`src/rtl/vergister_dump.sv`:
```
// vergister_dump: debug read-out sequencer for the core register file.
// On a start pulse it asks the core to freeze (stall_req), waits for
// stall_ack, then reads registers 0..SIZE-1 through rd_index/rd_data and
// streams each {index, value} pair on a valid/ready output port.
//
// Optional build macro VERGISTER_DUMP_CHECKSUM_EN appends one extra beat
// carrying the XOR of all dumped values (out_csum=1, out_last=1).
//
// Stream handshake: a beat transfers on a rising clk edge where
// out_valid && out_ready. Once out_valid is raised, out_index, out_data,
// out_last and out_csum stay stable until that transfer; out_ready while
// out_valid=0 has no effect.
module vergister_dump #(
   parameter int SIZE   = 32,
   parameter int WORD_W = 32,
   localparam int IDX_W = (SIZE > 1) ? $clog2(SIZE) : 1
) (
   input  logic              clk,
   input  logic              reset,
   input  logic              start,
   output logic              stall_req,
   input  logic              stall_ack,
   output logic [IDX_W-1:0]  rd_index,
   input  logic [WORD_W-1:0] rd_data,
   output logic              out_valid,
   input  logic              out_ready,
   output logic [IDX_W-1:0]  out_index,
   output logic [WORD_W-1:0] out_data,
   output logic              out_last,
   output logic              out_csum,
   output logic              busy,
   output logic              done
);

   localparam logic [IDX_W-1:0] LAST_IDX = IDX_W'(SIZE - 1);

   typedef enum logic [2:0] {
      S_IDLE      = 3'd0,
      S_HALT_WAIT = 3'd1,
      S_READ      = 3'd2,
      S_SEND      = 3'd3,
      S_CSUM_SEND = 3'd4,
      S_FINISH    = 3'd5
   } state_t;

   state_t           state;
   state_t           state_nx;
   logic [IDX_W-1:0] idx;
   logic             hs;

`ifdef VERGISTER_DUMP_CHECKSUM_EN
   logic [WORD_W-1:0] csum;
   logic              out_csum_q;
   assign out_csum = out_csum_q;
`else
   assign out_csum = 1'b0;
`endif

   assign hs        = out_valid && out_ready;
   // Everything outside IDLE is "dump in progress"; the core stays frozen
   // through FINISH so stall_req and busy drop together on return to IDLE.
   assign busy      = (state != S_IDLE);
   assign stall_req = (state != S_IDLE);
   assign done      = (state == S_FINISH);
   // idx is cleared on the way back to IDLE, so the read port parks at 0.
   assign rd_index  = idx;

   // State register.
   always_ff @(posedge clk) begin
      if (reset) state <= S_IDLE;
      else       state <= state_nx;
   end

   // Next-state selection.
   always_comb begin
      state_nx = state;
      case (state)
         S_IDLE:      if (start)     state_nx = S_HALT_WAIT;
         S_HALT_WAIT: if (stall_ack) state_nx = S_READ;
         S_READ:      if (stall_ack) state_nx = S_SEND;
         S_SEND: begin
            if (hs) begin
               if (idx != LAST_IDX) state_nx = S_READ;
`ifdef VERGISTER_DUMP_CHECKSUM_EN
               else                 state_nx = S_CSUM_SEND;
`else
               else                 state_nx = S_FINISH;
`endif
            end
         end
         S_CSUM_SEND: if (hs) state_nx = S_FINISH;
         S_FINISH:    state_nx = S_IDLE;
         default:     state_nx = S_IDLE;
      endcase
   end

   // Index walk, beat capture and checksum accumulation.
   always_ff @(posedge clk) begin
      if (reset) begin
         idx        <= '0;
         out_valid  <= 1'b0;
         out_index  <= '0;
         out_data   <= '0;
         out_last   <= 1'b0;
`ifdef VERGISTER_DUMP_CHECKSUM_EN
         csum       <= '0;
         out_csum_q <= 1'b0;
`endif
      end else begin
         case (state)
            S_IDLE: begin
               idx <= '0;
`ifdef VERGISTER_DUMP_CHECKSUM_EN
               if (start) csum <= '0;
`endif
            end
            S_HALT_WAIT: begin
               if (stall_ack) idx <= '0;
            end
            S_READ: begin
               // Sample only while the core confirms it is frozen.
               if (stall_ack) begin
                  out_data  <= rd_data;
                  out_index <= idx;
                  out_valid <= 1'b1;
`ifdef VERGISTER_DUMP_CHECKSUM_EN
                  out_last  <= 1'b0;
                  csum      <= csum ^ rd_data;
`else
                  out_last  <= (idx == LAST_IDX);
`endif
               end
            end
            S_SEND: begin
               if (hs) begin
                  out_valid <= 1'b0;
                  out_last  <= 1'b0;
                  if (idx != LAST_IDX) idx <= idx + IDX_W'(1);
`ifdef VERGISTER_DUMP_CHECKSUM_EN
                  else begin
                     out_valid  <= 1'b1;
                     out_index  <= '0;
                     out_data   <= csum;
                     out_csum_q <= 1'b1;
                     out_last   <= 1'b1;
                  end
`endif
               end
            end
            S_CSUM_SEND: begin
               if (hs) begin
                  out_valid <= 1'b0;
                  out_last  <= 1'b0;
`ifdef VERGISTER_DUMP_CHECKSUM_EN
                  out_csum_q <= 1'b0;
`endif
               end
            end
            S_FINISH: begin
               idx <= '0;
            end
            default: begin
               idx <= '0;
            end
         endcase
      end
   end

endmodule
```
`config.mk`:
```
export PLATFORM = ihp-sg13g2
export DESIGN_NAME = vergister_dump
export DESIGN_NICKNAME = d
export VERILOG_FILES = /design/src/rtl/vergister_dump.sv
export SDC_FILE = /design/constraint.sdc
export NUM_CORES = 1
export LEC_CHECK = 0
export BUFFER_PORTS_ARGS = -buffer_cell sg13g2_buf_2
export CORE_MARGIN = 24
export CORE_UTILIZATION = 52
export DETAILED_ROUTE_END_ITERATION = 10
export GPL_TIMING_DRIVEN = 1
export PLACE_DENSITY = 0.82
export SKIP_CTS_REPAIR_TIMING = 1
export SLEW_MARGIN = 20
export SYNTH_ARGS = -nofsm -noshare
export SYNTH_HDL_FRONTEND = slang
export SYNTH_SLANG_ARGS = --single-unit
```
`constraint.sdc`:
```
create_clock -name clk -period 1.3 [get_ports clk]
set_clock_uncertainty 0.05 [all_clocks]
set_input_delay 0.13 -clock clk [delete_from_list [all_inputs] [get_ports clk]]
set_output_delay 0.13 -clock clk [all_outputs]
set_load 0.02 [all_outputs]
```
`ihp-sg13g2_excerpts/config.mk`:
```
# Excerpt of ihp-sg13g2/config.mk
# A value set with ?= is a default, which the design's own settings replace.
export DONT_USE_CELLS += \
sg13g2_lgcp_1 \
sg13g2_sighold \
sg13g2_slgcp_1 \
sg13g2_dfrbp_2
export IO_PLACER_V ?= Metal2
export IO_PLACER_H ?= Metal3
export MIN_ROUTING_LAYER    ?= Metal2
export MAX_ROUTING_LAYER    ?= Metal5
```
`ihp-sg13g2_excerpts/tech.lef`:
```
# Excerpt of ihp-sg13g2/lef/sg13g2_tech.lef
LAYER Metal2
  TYPE ROUTING ;
  DIRECTION VERTICAL ;
  PITCH 0.48 ;
  WIDTH 0.20 ;
END Metal2
LAYER Metal3
  TYPE ROUTING ;
  DIRECTION HORIZONTAL ;
  PITCH 0.42 ;
  WIDTH 0.20 ;
END Metal3
LAYER Metal4
  TYPE ROUTING ;
  DIRECTION VERTICAL ;
  PITCH 0.48 ;
  WIDTH 0.20 ;
END Metal4
LAYER Metal5
  TYPE ROUTING ;
  DIRECTION HORIZONTAL ;
  PITCH 0.42 ;
  WIDTH 0.20 ;
END Metal5
# Excerpt of ihp-sg13g2/lef/sg13g2_stdcell.lef
SITE CoreSite
  CLASS CORE ;
  SIZE 0.48 BY 3.78 ;
END CoreSite
```
`ihp-sg13g2_excerpts/setRC.tcl`:
```
# Excerpt of ihp-sg13g2/setRC.tcl
# kohm/um and pF/um, for estimates until the routed wires are extracted.
set_layer_rc -layer Metal2 -resistance 2.53519E-03 -capacitance 1.69121E-04
set_layer_rc -layer Metal3 -resistance 1.54329E-03 -capacitance 1.82832E-04
set_layer_rc -layer Metal4 -resistance 6.31424E-04 -capacitance 1.66454E-04
set_layer_rc -layer Metal5 -resistance 6.84051E-04 -capacitance 8.57431E-05
set_wire_rc -signal -resistance 2.07259E-03 -capacitance 1.73072E-04
set_wire_rc -clock -resistance 2.48603E-03 -capacitance 1.44812E-04
```
`ihp-sg13g2_excerpts/cells.lib`:
```
/* An excerpt, not the whole library; the values are those that the flow read. Cells: for some kinds
   of gate, the type with the most instances after synthesis of the first run. It also covers part
   of the worst setup path after layout of the first run. Some of that path's arcs have their delay
   table, in full. Of an arc's conditions, only those that set its delay on the path are kept. The
   other tables are samples, cut to their first index points. Other cells, attributes and tables are
   omitted. */
/* ihp-sg13g2/lib/sg13g2_stdcell_typ_1p20V_25C.lib */
library (sg13g2_stdcell_typ_1p20V_25C) {
  delay_model : table_lookup;
  capacitive_load_unit (1,pf);
  leakage_power_unit : "1pW";
  time_unit : "1ns";
  voltage_unit : "1V";
  nom_temperature : 25;
  nom_voltage : 1.2;
  operating_conditions (sg13g2_stdcell_typ_1p20V_25C) {
    process : 1;
    temperature : 25;
    voltage : 1.2;
  }
  lu_table_template (TIMING_DELAY_7x7ds1) {
    variable_1 : input_net_transition;
    variable_2 : total_output_net_capacitance;
  }
  power_lut_template (passive_POWER_7x1ds1) {
    variable_1 : input_transition_time;
  }
  cell (sg13g2_a21oi_1) {
    area : 9.072;
    cell_leakage_power : 114.477;
    pin (Y) {
      direction : "output";
      function : "!((A1*A2)+B1)";
    }
    pin (A1) {
      direction : "input";
      capacitance : 0.00301392;
    }
    pin (A2) {
      direction : "input";
      capacitance : 0.00304949;
    }
    pin (B1) {
      direction : "input";
      capacitance : 0.00287829;
    }
  }
  cell (sg13g2_buf_1) {
    area : 7.2576;
    pin (X) {
      direction : "output";
      function : "A";
      timing () {
        related_pin : "A";
        timing_sense : positive_unate;
        timing_type : combinational;
        cell_fall (TIMING_DELAY_7x7ds1) {
          index_1 ("0.0186, 0.0966, 0.174, 0.3294, 0.6408, 1.263, 2.5074");
          index_2 ("0.001, 0.0234, 0.039, 0.0648, 0.108, 0.18, 0.3");
          values ( \
            "0.0526983, 0.107891, 0.142774, 0.200168, 0.296146, 0.455843, 0.722237", \
            "0.0854813, 0.142136, 0.177085, 0.234525, 0.330515, 0.491617, 0.756459", \
            "0.105421, 0.163464, 0.198522, 0.256115, 0.352066, 0.511884, 0.778005", \
            "0.132725, 0.194589, 0.229552, 0.287209, 0.383192, 0.54323, 0.809102", \
            "0.16867, 0.237272, 0.27227, 0.32979, 0.425438, 0.585066, 0.851331", \
            "0.212305, 0.292907, 0.329177, 0.387075, 0.482603, 0.641712, 0.908017", \
            "0.262584, 0.362418, 0.402889, 0.463657, 0.559591, 0.719389, 0.985341" \
          );
        }
      }
    }
    pin (A) {
      direction : "input";
      capacitance : 0.00226339;
    }
  }
  cell (sg13g2_dfrbpq_1) {
    area : 48.9888;
    cell_leakage_power : 510.516;
    pin (Q) {
      direction : "output";
      function : "IQ";
      timing () {
        related_pin : "CLK";
        timing_sense : non_unate;
        timing_type : rising_edge;
        cell_fall (TIMING_DELAY_7x7ds1) {
          index_1 ("0.0186, 0.0966, 0.174, 0.3294, 0.6408, 1.263, 2.5074");
          index_2 ("0.001, 0.0234, 0.039, 0.0648, 0.108, 0.18, 0.3");
          values ( \
            "0.154285, 0.209118, 0.243731, 0.300859, 0.396453, 0.555453, 0.820278", \
            "0.191894, 0.246853, 0.281603, 0.338701, 0.434144, 0.593605, 0.857955", \
            "0.217177, 0.272107, 0.306819, 0.363899, 0.459339, 0.618299, 0.883161", \
            "0.253708, 0.308658, 0.343414, 0.400468, 0.495945, 0.654813, 0.919667", \
            "0.304544, 0.359502, 0.394272, 0.451322, 0.546755, 0.705678, 0.97054", \
            "0.373717, 0.428682, 0.463415, 0.520528, 0.615938, 0.774976, 1.03977", \
            "0.460282, 0.51517, 0.549932, 0.607023, 0.702482, 0.861511, 1.12629" \
          );
        }
      }
    }
    pin (CLK) {
      direction : "input";
      capacitance : 0.00276968;
      internal_power () {
        rise_power (passive_POWER_7x1ds1) {
          index_1 ("0.0186, 0.0966");
          values ( \
            "0.0110468, 0.0106605" \
          );
        }
      }
    }
    pin (D) {
      direction : "input";
      capacitance : 0.00141962;
    }
    pin (RESET_B) {
      direction : "input";
      capacitance : 0.00508666;
    }
    ff (IQ,IQN) {
      clear : "RESET_B'";
      clocked_on : "CLK";
      next_state : "D";
    }
  }
  cell (sg13g2_nand2_1) {
    area : 7.2576;
    cell_leakage_power : 81.2456;
    pin (Y) {
      direction : "output";
      function : "!(A*B)";
    }
    pin (A) {
      direction : "input";
      capacitance : 0.00288593;
    }
    pin (B) {
      direction : "input";
      capacitance : 0.00297812;
    }
  }
  cell (sg13g2_o21ai_1) {
    area : 9.072;
    pin (Y) {
      direction : "output";
      function : "!((A1+A2)*B1)";
      timing () {
        related_pin : "B1";
        timing_sense : negative_unate;
        timing_type : combinational;
        when : "(!A1 * A2)";
        cell_fall (TIMING_DELAY_7x7ds1) {
          index_1 ("0.0186, 0.0966, 0.174, 0.3294, 0.6408, 1.263, 2.5074");
          index_2 ("0.001, 0.0234, 0.039, 0.0648, 0.108, 0.18, 0.3");
          values ( \
            "0.0305325, 0.125421, 0.189685, 0.295857, 0.473533, 0.769475, 1.2627", \
            "0.0513187, 0.164905, 0.230136, 0.336448, 0.514298, 0.81075, 1.30396", \
            "0.0623565, 0.198658, 0.268314, 0.376429, 0.554242, 0.850408, 1.34397", \
            "0.0764785, 0.250706, 0.332275, 0.450627, 0.633447, 0.929889, 1.42266", \
            "0.0946925, 0.325776, 0.429484, 0.57201, 0.778373, 1.08925, 1.58432", \
            "0.116567, 0.429012, 0.565673, 0.750947, 1.00547, 1.36629, 1.89842", \
            "0.139551, 0.558188, 0.747135, 0.995308, 1.33004, 1.78661, 2.42144" \
          );
        }
      }
    }
    pin (A1) {
      direction : "input";
      capacitance : 0.00337155;
    }
    pin (A2) {
      direction : "input";
      capacitance : 0.0033406;
    }
    pin (B1) {
      direction : "input";
      capacitance : 0.00320963;
    }
  }
}
```
---- The excerpt's cells in the synthesized netlist of the first run ----
instances and area
  library cell      count  area (µm²)
  nand2_1           72     522.5
  dfrbpq_1          47     2302.5
  a21oi_1           31     281.2
  o21ai_1           14     127.0
  buf_1             5      36.3
  other types (25)  87     1032.2
  total             256    4301.8

---- Worst setup path after layout of the first run, arc by arc ----
Extracted parasitics: loads include the wires, and delays are computed at the effective capacitance, not at the whole load.
launch
  kind .................................... register to register
  clock arrival at the launching flip-flop .. 0.2269 ns
arc by arc
  library cell  arc       edges         wire delay to the input (ns)  input transition (ns)  load (pF)  arc delay (ns)
  dfrbpq_1      CLK to Q  rise to fall  0.0000                        0.0447                 0.0214     0.2166
  buf_1         A to X    fall to fall  0.0001                        0.0731                 0.0346     0.1564
  or2_1         B to X    fall to fall  0.0008                        0.1126                 0.0105     0.1507
  a221oi_1      A2 to Y   fall to rise  0.0001                        0.0500                 0.0048     0.1645
  o21ai_1       B1 to Y   rise to fall  0.0000                        0.1280                 0.0211     0.1657
  o21ai_1       A2 to Y   fall to rise  0.0003                        0.1488                 0.0041     0.1256
end of the path
  arrival time ............................ 1.2076 ns
  required time ........................... 1.3430 ns
  path slack .............................. 0.1354 ns

==> results.md, run 1 <==
- Status: complete, no violations
- CP bufs+invs: 1
- RSZ-0062 raised after global routing: false
- DRC: 0
- N_diodes: 0
- GRT Resource Usage Total: 0.0646
- Share of post-route cells with drive strength above 1: 0.294
- Die Footprint: 19300 um^2
- Fill cell count: 391
- CTS root buffer: buf_4
- Max-cap violations: 0
- Via count: 2058
- Post-Layout Cell Count: 402
- Vias in the first global route: 2162
- Sequential element share of the synthesized area: 0.535
- Critical Path AT: 1210 ps
- Max FO, Critical Path: 8
- Final core utilization: 0.692
- H-tree Lvls: 3
- Synthesis Warnings: 1
- Mean Syn Cell Area: 16.8 um^2
- TritonCTS clock tree: done
- Pwr dens: 547 nW/um^2
- P_leak: 180 nW
- Power Total: 0.00298 W
- Crit Path Category: flip-flop to flip-flop
- Clock Sinks: 47
- Clock latency on the worst-skew pair: 230 ps
- Fin crit period: 1160 ps
- Most used cell, CP: o21ai_1
- Worst Tran Pin Value: 249 ps
- Post-DR vias/cell: 5.12
- Critical Path Source Type: flip-flop
- Mapped Area: 4300 um^2
- HP Class: input port to flip-flop
- Layout Nets: 440
- Nature of the critical path endpoint: flip-flop
- Overflow after GRT: 0
- Drt first pass iters: 4
- Synth unique cells: 30
- CTS Buffer Depth: 2
- Finished Cell Area: 5460 um^2
- Fin. Hold Viols: 0
- Port bufs: 83
- Setup TNS: 0 ps
- Starting Density: 0.545
- Detailed Route Iter0 Violations: 151
- Largest net degree at the start of global routing: 9
- Worst path max stage delay: 220 ps
- First-pass GRT wire length: 13.9 mm
- Worst rel slew slack: 0.901
- Final setup vio count: 0
- Post-DP HPWL: 7.47 mm
- Area grow syn2layout: 26.8%
- Die height: 139 um
- Placed insts: 388
- DRT Wirelength: 9.11 mm
- Area post-placement: 5250 um^2
- Post-DR wirelength/cell: 22.7 um
- Period utilization: 0.896
- Achievable Freq: 859 MHz
- Initial antenna violation count: 0
- CP Cell Sequence: buf_1 -> or2_1 -> a221oi_1 -> o21ai_1 -> o21ai_1
- # Taps: 0
- GPL Wtd Cong: 0.520
- Slew Limit Fails: 0
- Post-Synthesis Cells: 256
- Yosys reg bits: 47
- Worst Path Required: 1340 ps
- TritonCTS buffer count: 9
- Die Wd: 139 um
- Crit-path slowest cell: dfrbpq_1
- Delay-heaviest family, CP: compound AO/OA/AOI/OAI gates
- Core Rows: 23
- Core area: 7890 um^2
- Antenna viol nets, final: 0
- Max IR drop VDD: 6.46 mV
- # IOs: 85
- CTS clk-pin slew, worst paths: 40 ps
- Max-fanout violation count: 0
## path summary, 6_finish.rpt
path / to / depth (start not counted) / startpoint / slack [ps]
max: rd_index[3]$_SDFFE_PP0P_ / 5 / state[1]$_SDFFE_PP0P_ / 140
min reg2reg: out_data[11]$_SDFFE_PP0P_ / 2 / out_data[11]$_SDFFE_PP0P_ / 250
max reg2reg: rd_index[3]$_SDFFE_PP0P_ / 5 / state[1]$_SDFFE_PP0P_ / 140
min: out_data[21]$_SDFFE_PP0P_ / 3 / rd_data[21] / 20
## layout by cell type (no fill, tap or decap), drive strengths merged, types with 3 or more instances in the layout
cell type / count
a21oi: 41
a221oi: 4
a22oi: 4
and2: 3
and4: 3
buf: 114
dfrbpq: 47
dlygate4sd3: 4
inv: 9
nand2: 82
nand2b: 5
nand3: 3
nor2: 8
nor2b: 3
nor3: 4
o21ai: 14
tiehi: 47
## final cells by class
| type | instances | area, um^2 | share of cell area |
|---|---|---|---|
| Timing Repair Buffer | 109 | 991 | 0.182 |
| Tie cell | 48 | 348 | 0.0639 |
| Inverter | 8 | 43.5 | 0.00798 |
| Clock inverter | 1 | 5.44 | 0.000998 |
| Sequential cell | 47 | 2300 | 0.422 |
| Multi-Input combinational cell | 180 | 1630 | 0.300 |
| Clock buffer | 9 | 131 | 0.0239 |
## cells in the mapped netlist, drive strengths merged
library cell | n | area [um^2]
buf | 19 | 314
tielo | 1 | 7.26
and3 | 1 | 12.7
dfrbpq | 47 | 2300
and4 | 3 | 43.5
nor2 | 8 | 58.1
nor3 | 4 | 36.3
o21ai | 14 | 127
a21oi | 41 | 426
a221oi | 4 | 58.1
nand4 | 1 | 10.9
and2 | 3 | 27.2
nand3 | 3 | 27.2
nand2b | 5 | 45.4
a22oi | 4 | 43.4
nor2b | 3 | 30.8
nand2 | 82 | 631
tiehi | 1 | 7.26
a21o | 1 | 12.7
or2 | 1 | 9.07
inv | 8 | 43.5
nand3b | 1 | 12.7
or4 | 1 | 14.5
## worst register-to-register path, delay by kind of cell, from the launching register on
kind / cells / stage delay [ps]
DFF: 1 / 220
AOI/OAI and AO/OA: 3 / 460
and+or+nand+nor: 1 / 150
buffers and inverters: 1 / 160
## stage by stage
stage / hold slack, ps / worst slack, ps
after detailed placement: 240 / 139
after global placement: 235 / 163
after global routing: 0.810 / 42.6
final: 18.3 / 135
after floorplan: 179 / 308
after CTS: 5.92 / 119
## sequential cells by signal (all words and copies together), names as in the netlist
register,flops
out_index,5
out_valid,1
out_data,32
state,3
rd_index,5
out_last,1
## routing by layer
layer,wire length [um],up-vias,global-route usage
Metal4,126,0,0
Metal1,-,1125,-
Metal2,5020,907,0.170
Metal5,0,-,0
Metal3,3960,26,0.0970
## cells by family after synthesis
logic type	share of synthesized area
flops	0.535
buf+inv	0.0831
compound gates	0.155
other cells	0.00337
simple gates	0.223
## where the power goes
part	internal, W	switching [W]	total (W)
sequential	0.00203	0.0000247	0.00206
clock	0.000257	0.000298	0.000554
combinational	0.000142	0.000227	0.000370
total	0.00243	0.000549	0.00298
(Power assumes the default switching activity.)
==> inputs of run 2 (changes only) <==
HOLD_SLACK_MARGIN = 0.02   (was not set)
==> run 2 against run 1 <==
Against the previous run:
- global-route usage stayed put
- clock power rose by 1%
- die area did not move
- non-clock buffer count increased by 21
==> results.md, run 2 (same netlist as run 1, synthesis figures left out) <==
- Status: complete, no violations
- Vias in the first global route: 2162
- Switching power: 0.000564 W
- Final core utilization: 0.735
- DRC: 0
- Post-DP HPWL: 7.47 mm
- Highest-count cells in the layout ignoring fill and taps: buf_2, nand2_1, dfrbpq_1, tiehi, a21oi_1
- Max-cap violations: 0
- Worst Tran Pin Value: 249 ps
- Layout Nets: 461
- DRT Wirelength: 9.67 mm
- Critical Path AT: 1210 ps
- Antenna viol nets, final: 0
- Via count: 2166
- N_diodes: 0
- Starting Density: 0.545
- CTS clk-pin slew, worst paths: 40 ps
- Core area: 7890 um^2
- TritonCTS buffer count: 9
- Int Power: 0.00247 W
- Worst rel slew slack: 0.901
- Setup TNS: 0 ps
- # IOs: 85
- Clock network power share: 0.185
- Post-Layout Cell Count: 423
- Fill cell count: 357
- Worst reg2reg path startpoint: state[1]$_SDFFE_PP0P_
- Die Footprint: 19300 um^2
- Die height: 139 um
- Max-fanout violation count: 0
- Post-DR vias/cell: 5.12
- Overflow after GRT: 0
- Worst hold start: rd_data[10]
- Post-DR wirelength/cell: 22.9 um
- GRT Resource Usage Total: 0.0646
- Port bufs: 83
- GPL Wtd Cong: 0.520
- Final setup vio count: 0
- Detailed Route Iter0 Violations: 143
- CTS root buffer: buf_4
- Slew Limit Fails: 0
- Placed insts: 388
- Area grow syn2layout: 34.8%
- Critical path origin: state[1]$_SDFFE_PP0P_
- P_leak: 170 nW
- Power Total: 0.00303 W
- Pwr dens: 523 nW/um^2
- Top reg by flops: out_data
- Comb pwr share: 0.135
- Max FO, Critical Path: 8
- Largest net degree at the start of global routing: 9
- Fin crit period: 1160 ps
- Share of post-route cells with drive strength above 1: 0.279
- Max reg flops: 32
- # Taps: 0
- Fin. Hold Viols: 0
- HP Class: input port to flip-flop
- Core Rows: 23
- Clock Sinks: 47
- H-tree Lvls: 3
- Clock latency on the worst-skew pair: 230 ps
- Seq. cell area: 2300 um^2
- Worst Path Required: 1340 ps
- First-pass GRT wire length: 13.9 mm
- Max IR drop VDD: 6.57 mV
- Achievable Freq: 859 MHz
- Nature of the critical path endpoint: flip-flop
- Die Wd: 139 um
- Drt first pass iters: 4
- TritonCTS clock tree: done
- Multi-input logic area: 1630 um^2
- Crit Path Category: flip-flop to flip-flop
- Initial antenna violation count: 0
- Commonest non-fill, non-tap cell in the layout: buf_2
- Sequential share of power: 0.679
- Period utilization: 0.896
- CTS Buffer Depth: 2
- Critical Path Source Type: flip-flop
- RSZ-0062 raised after global routing: false
- Fraction of power spent switching nets: 0.186
==> run 2: changes by cell type in the layout (fill, tap and decap cells not counted) <==
cell,change
dlygate4sd3_1,+21
==> run 2: power groups by stage <==
stage | clock network [W] | logic (W) | registers [W]
finish | 0.000561 | 0.000410 | 0.00206
global route | 0.000629 | 0.000449 | 0.00206
CTS | 0.000572 | 0.000361 | 0.00206
detailed placement | 0 | 0.000360 | 0.00208
global placement | 0 | 0.000353 | 0.00208
floorplan | 0 | 0.000235 | 0.00211
==> run 2: path summary, 6_finish.rpt <==
check / end / slack, ps / cells past startpoint
setup / recovery: rd_index[3]$_SDFFE_PP0P_ / 140 / 5
hold / removal: out_data[10]$_SDFFE_PP0P_ / 20 / 3
hold reg to reg: out_data[10]$_SDFFE_PP0P_ / 250 / 2
setup reg to reg: rd_index[3]$_SDFFE_PP0P_ / 140 / 5
==> run 2: per-layer routing <==
| metal | GRT usage | part of all wire | up-vias | wire length (um) |
|---|---|---|---|---|
| Metal1 | - | - | 1167 | - |
| Metal2 | 0.170 | 0.57 | 958 | 5470 |
| Metal3 | 0.0970 | 0.42 | 41 | 4040 |
| Metal4 | 0 | 0.017 | 0 | 165 |
| Metal5 | 0 | 0 | - | 0 |
==> run 2: stage by stage <==
stage / hold slack (ps) / setup slack, ps / instance area, um^2
after global routing: 21.0 / 45.5 / 5800
after detailed placement: 240 / 139 / 5250
after CTS: 5.92 / 119 / 5380
after floorplan: 179 / 308 / 4640
final: 21.7 / 136 / 5800
after global placement: 235 / 163 / 5250
==> run 2: critical path, cell delays in order (launching register included) <==
cell and delay [ps]:
dfrbpq_1 220, buf_1 160, or2_1 150, a221oi_1 160, o21ai_1 170, o21ai_1 130
==> run 2: final cells by class <==
type	instances	share of cell area
timing repair buffer	130	0.230
clock inverter	1	0.000939
inverter	8	0.00751
clock buffer	9	0.0225
sequential	47	0.397
multi-input combinational	180	0.282
tie	48	0.0601
==> inputs of run 3 (changes only) <==
CORE_UTILIZATION = 50   (was 52)
HOLD_SLACK_MARGIN = not set   (was 0.02)
PLACE_DENSITY = 0.79   (was 0.82)
==> run 3 against run 2 <==
Against the previous run:
- sequential power about the same
- final cell count down 4.5%
- first-iteration DRC count up 19%
- design area down 5.5%
- sequential cell count unchanged
- non-clock buffer count down 19
- total power down 1.3%
- fmax down 1.7%
- critical endpoint is now out_data[31]$_SDFFE_PP0P_
==> results.md, run 3 (same netlist as run 1, synthesis figures left out) <==
- Layout Nets: 442
- Die Wd: 141 um
- CTS root buffer: buf_4
- Flop-to-flop setup slack: 120 ps
- GRT Resource Usage Total: 0.0642
- Max-fanout violation count: 0
- Via count: 2045
- Clock network power share: 0.187
- Worst Tran Pin Value: 232 ps
- Slew Limit Fails: 0
- Port bufs: 83
- Nature of the critical path endpoint: flip-flop
- CTS Buffer Depth: 2
- Antenna viol nets, final: 0
- Highest-count cells in the layout ignoring fill and taps: buf_2, nand2_1, dfrbpq_1, tiehi, a21oi_1
- Starting Density: 0.534
- Die height: 141 um
- WL Metal4: 155 um
- Post-DP HPWL: 7.58 mm
- Fin. Hold Viols: 0
- Share of post-route cells with drive strength above 1: 0.300
- Commonest non-fill, non-tap cell in the layout: buf_2
- Period utilization: 0.911
- Int Power: 0.00244 W
- Overflow after GRT: 0
- DRT Wirelength: 9.17 mm
- GPL Wtd Cong: 0.525
- Area grow syn2layout: 27.4%
- Status: complete, no violations
- Largest net degree at the start of global routing: 9
- Worst Path Required: 1340 ps
- # IOs: 85
- P_leak: 186 nW
- Core Rows: 23
- # Taps: 0
- Die Footprint: 19800 um^2
- Max reg flops: 32
- Worst rel slew slack: 0.908
- Core area: 8050 um^2
- HP Class: input port to flip-flop
- Fraction of power spent switching nets: 0.185
- Clock latency on the worst-skew pair: 230 ps
- Final setup vio count: 0
- Detailed Route Iter0 Violations: 170
- Final core utilization: 0.681
- CTS clk-pin slew, worst paths: 50 ps
- Clock Sinks: 47
- Switching power: 0.000553 W
- Max IR drop VDD: 5.50 mV
- Vias in the first global route: 2178
- TritonCTS clock tree: done
- Comb pwr share: 0.124
- TritonCTS buffer count: 9
- First-pass GRT wire length: 14.1 mm
- Initial antenna violation count: 0
- Achievable Freq: 845 MHz
- RSZ-0062 raised after global routing: false
- Max FO, Critical Path: 8
- DRC: 0
- H-tree Lvls: 3
- Pwr dens: 545 nW/um^2
- Post-DR vias/cell: 5.06
- N_diodes: 0
- Top reg by flops: out_data
- Critical Path AT: 1230 ps
- Metal2 wire length: 5.25 mm
- Post-DR wirelength/cell: 22.7 um
- Setup TNS: 0 ps
- Fin crit period: 1180 ps
- Critical Path Source Type: flip-flop
- Crit Path Category: flip-flop to flip-flop
- Max-cap violations: 0
- Drt first pass iters: 4
- Metal3 wire length: 3.77 mm
- Sequential share of power: 0.689
[run 3: cell count changes in the layout (fill, tap and decap cells not counted), sizes merged]
cell,previous run,this run
dlygate4sd3,25,3
buf,114,117
[run 3: cell type report]
| type | instances | area (um^2) |
|---|---|---|
| repair buffers | 111 | 1010 |
| clock buffers | 9 | 131 |
| flip-flops and latches | 47 | 2300 |
| tie cells | 48 | 348 |
| inverters | 8 | 43.5 |
| fillers | 422 | 2570 |
| multi-input cells | 180 | 1640 |
| clock inverters | 1 | 5.44 |
[run 3: per-layer routing]
metal	vias to the layer above	GRT usage	share of wire
Metal1	1136	-	-
Metal2	887	0.170	0.57
Metal3	22	0.0954	0.41
Metal4	0	0	0.017
Metal5	-	0	0
[run 3: worst max-delay path, stage by stage (launching register included)]
cell and delay, ps:
dfrbpq_1 230, nor2b_2 190, and2_2 180, buf_8 100
buf_2 140, nand2_1 90, a21oi_1 70
[run 3: metrics by stage]
stage	hold WS [ps]	power [W]	std cells	area (um^2)	setup WS, ps
global route	1.39	0.00311	404	5480	10.4
finish	16.0	0.00299	404	5480	116
detailed placement	240	0.00245	391	5290	115
CTS	6.19	0.00300	401	5420	83.2
global placement	235	0.00244	391	5290	124
floorplan	179	0.00234	302	4640	308
[run 3: worst paths after layout]
path | start | to | cells past startpoint
worst max register to register | state[1]$_SDFFE_PP0P_ | out_data[31]$_SDFFE_PP0P_ | 6
worst min-delay path | rd_data[1] | out_data[1]$_SDFFE_PP0P_ | 3
worst max-delay path | state[1]$_SDFFE_PP0P_ | out_data[31]$_SDFFE_PP0P_ | 6
worst min register to register | out_data[5]$_SDFFE_PP0P_ | out_data[5]$_SDFFE_PP0P_ | 2
[run 3: power groups by stage]
stage	Combinational (W)	Sequential [W]	Clock, W
2_1_floorplan	0.000235	0.00211	0
6_report	0.000370	0.00206	0.000560
5_1_grt	0.000408	0.00206	0.000634
3_3_place_gp	0.000356	0.00208	0
4_1_cts	0.000363	0.00206	0.000579
3_5_place_dp	0.000361	0.00209	0
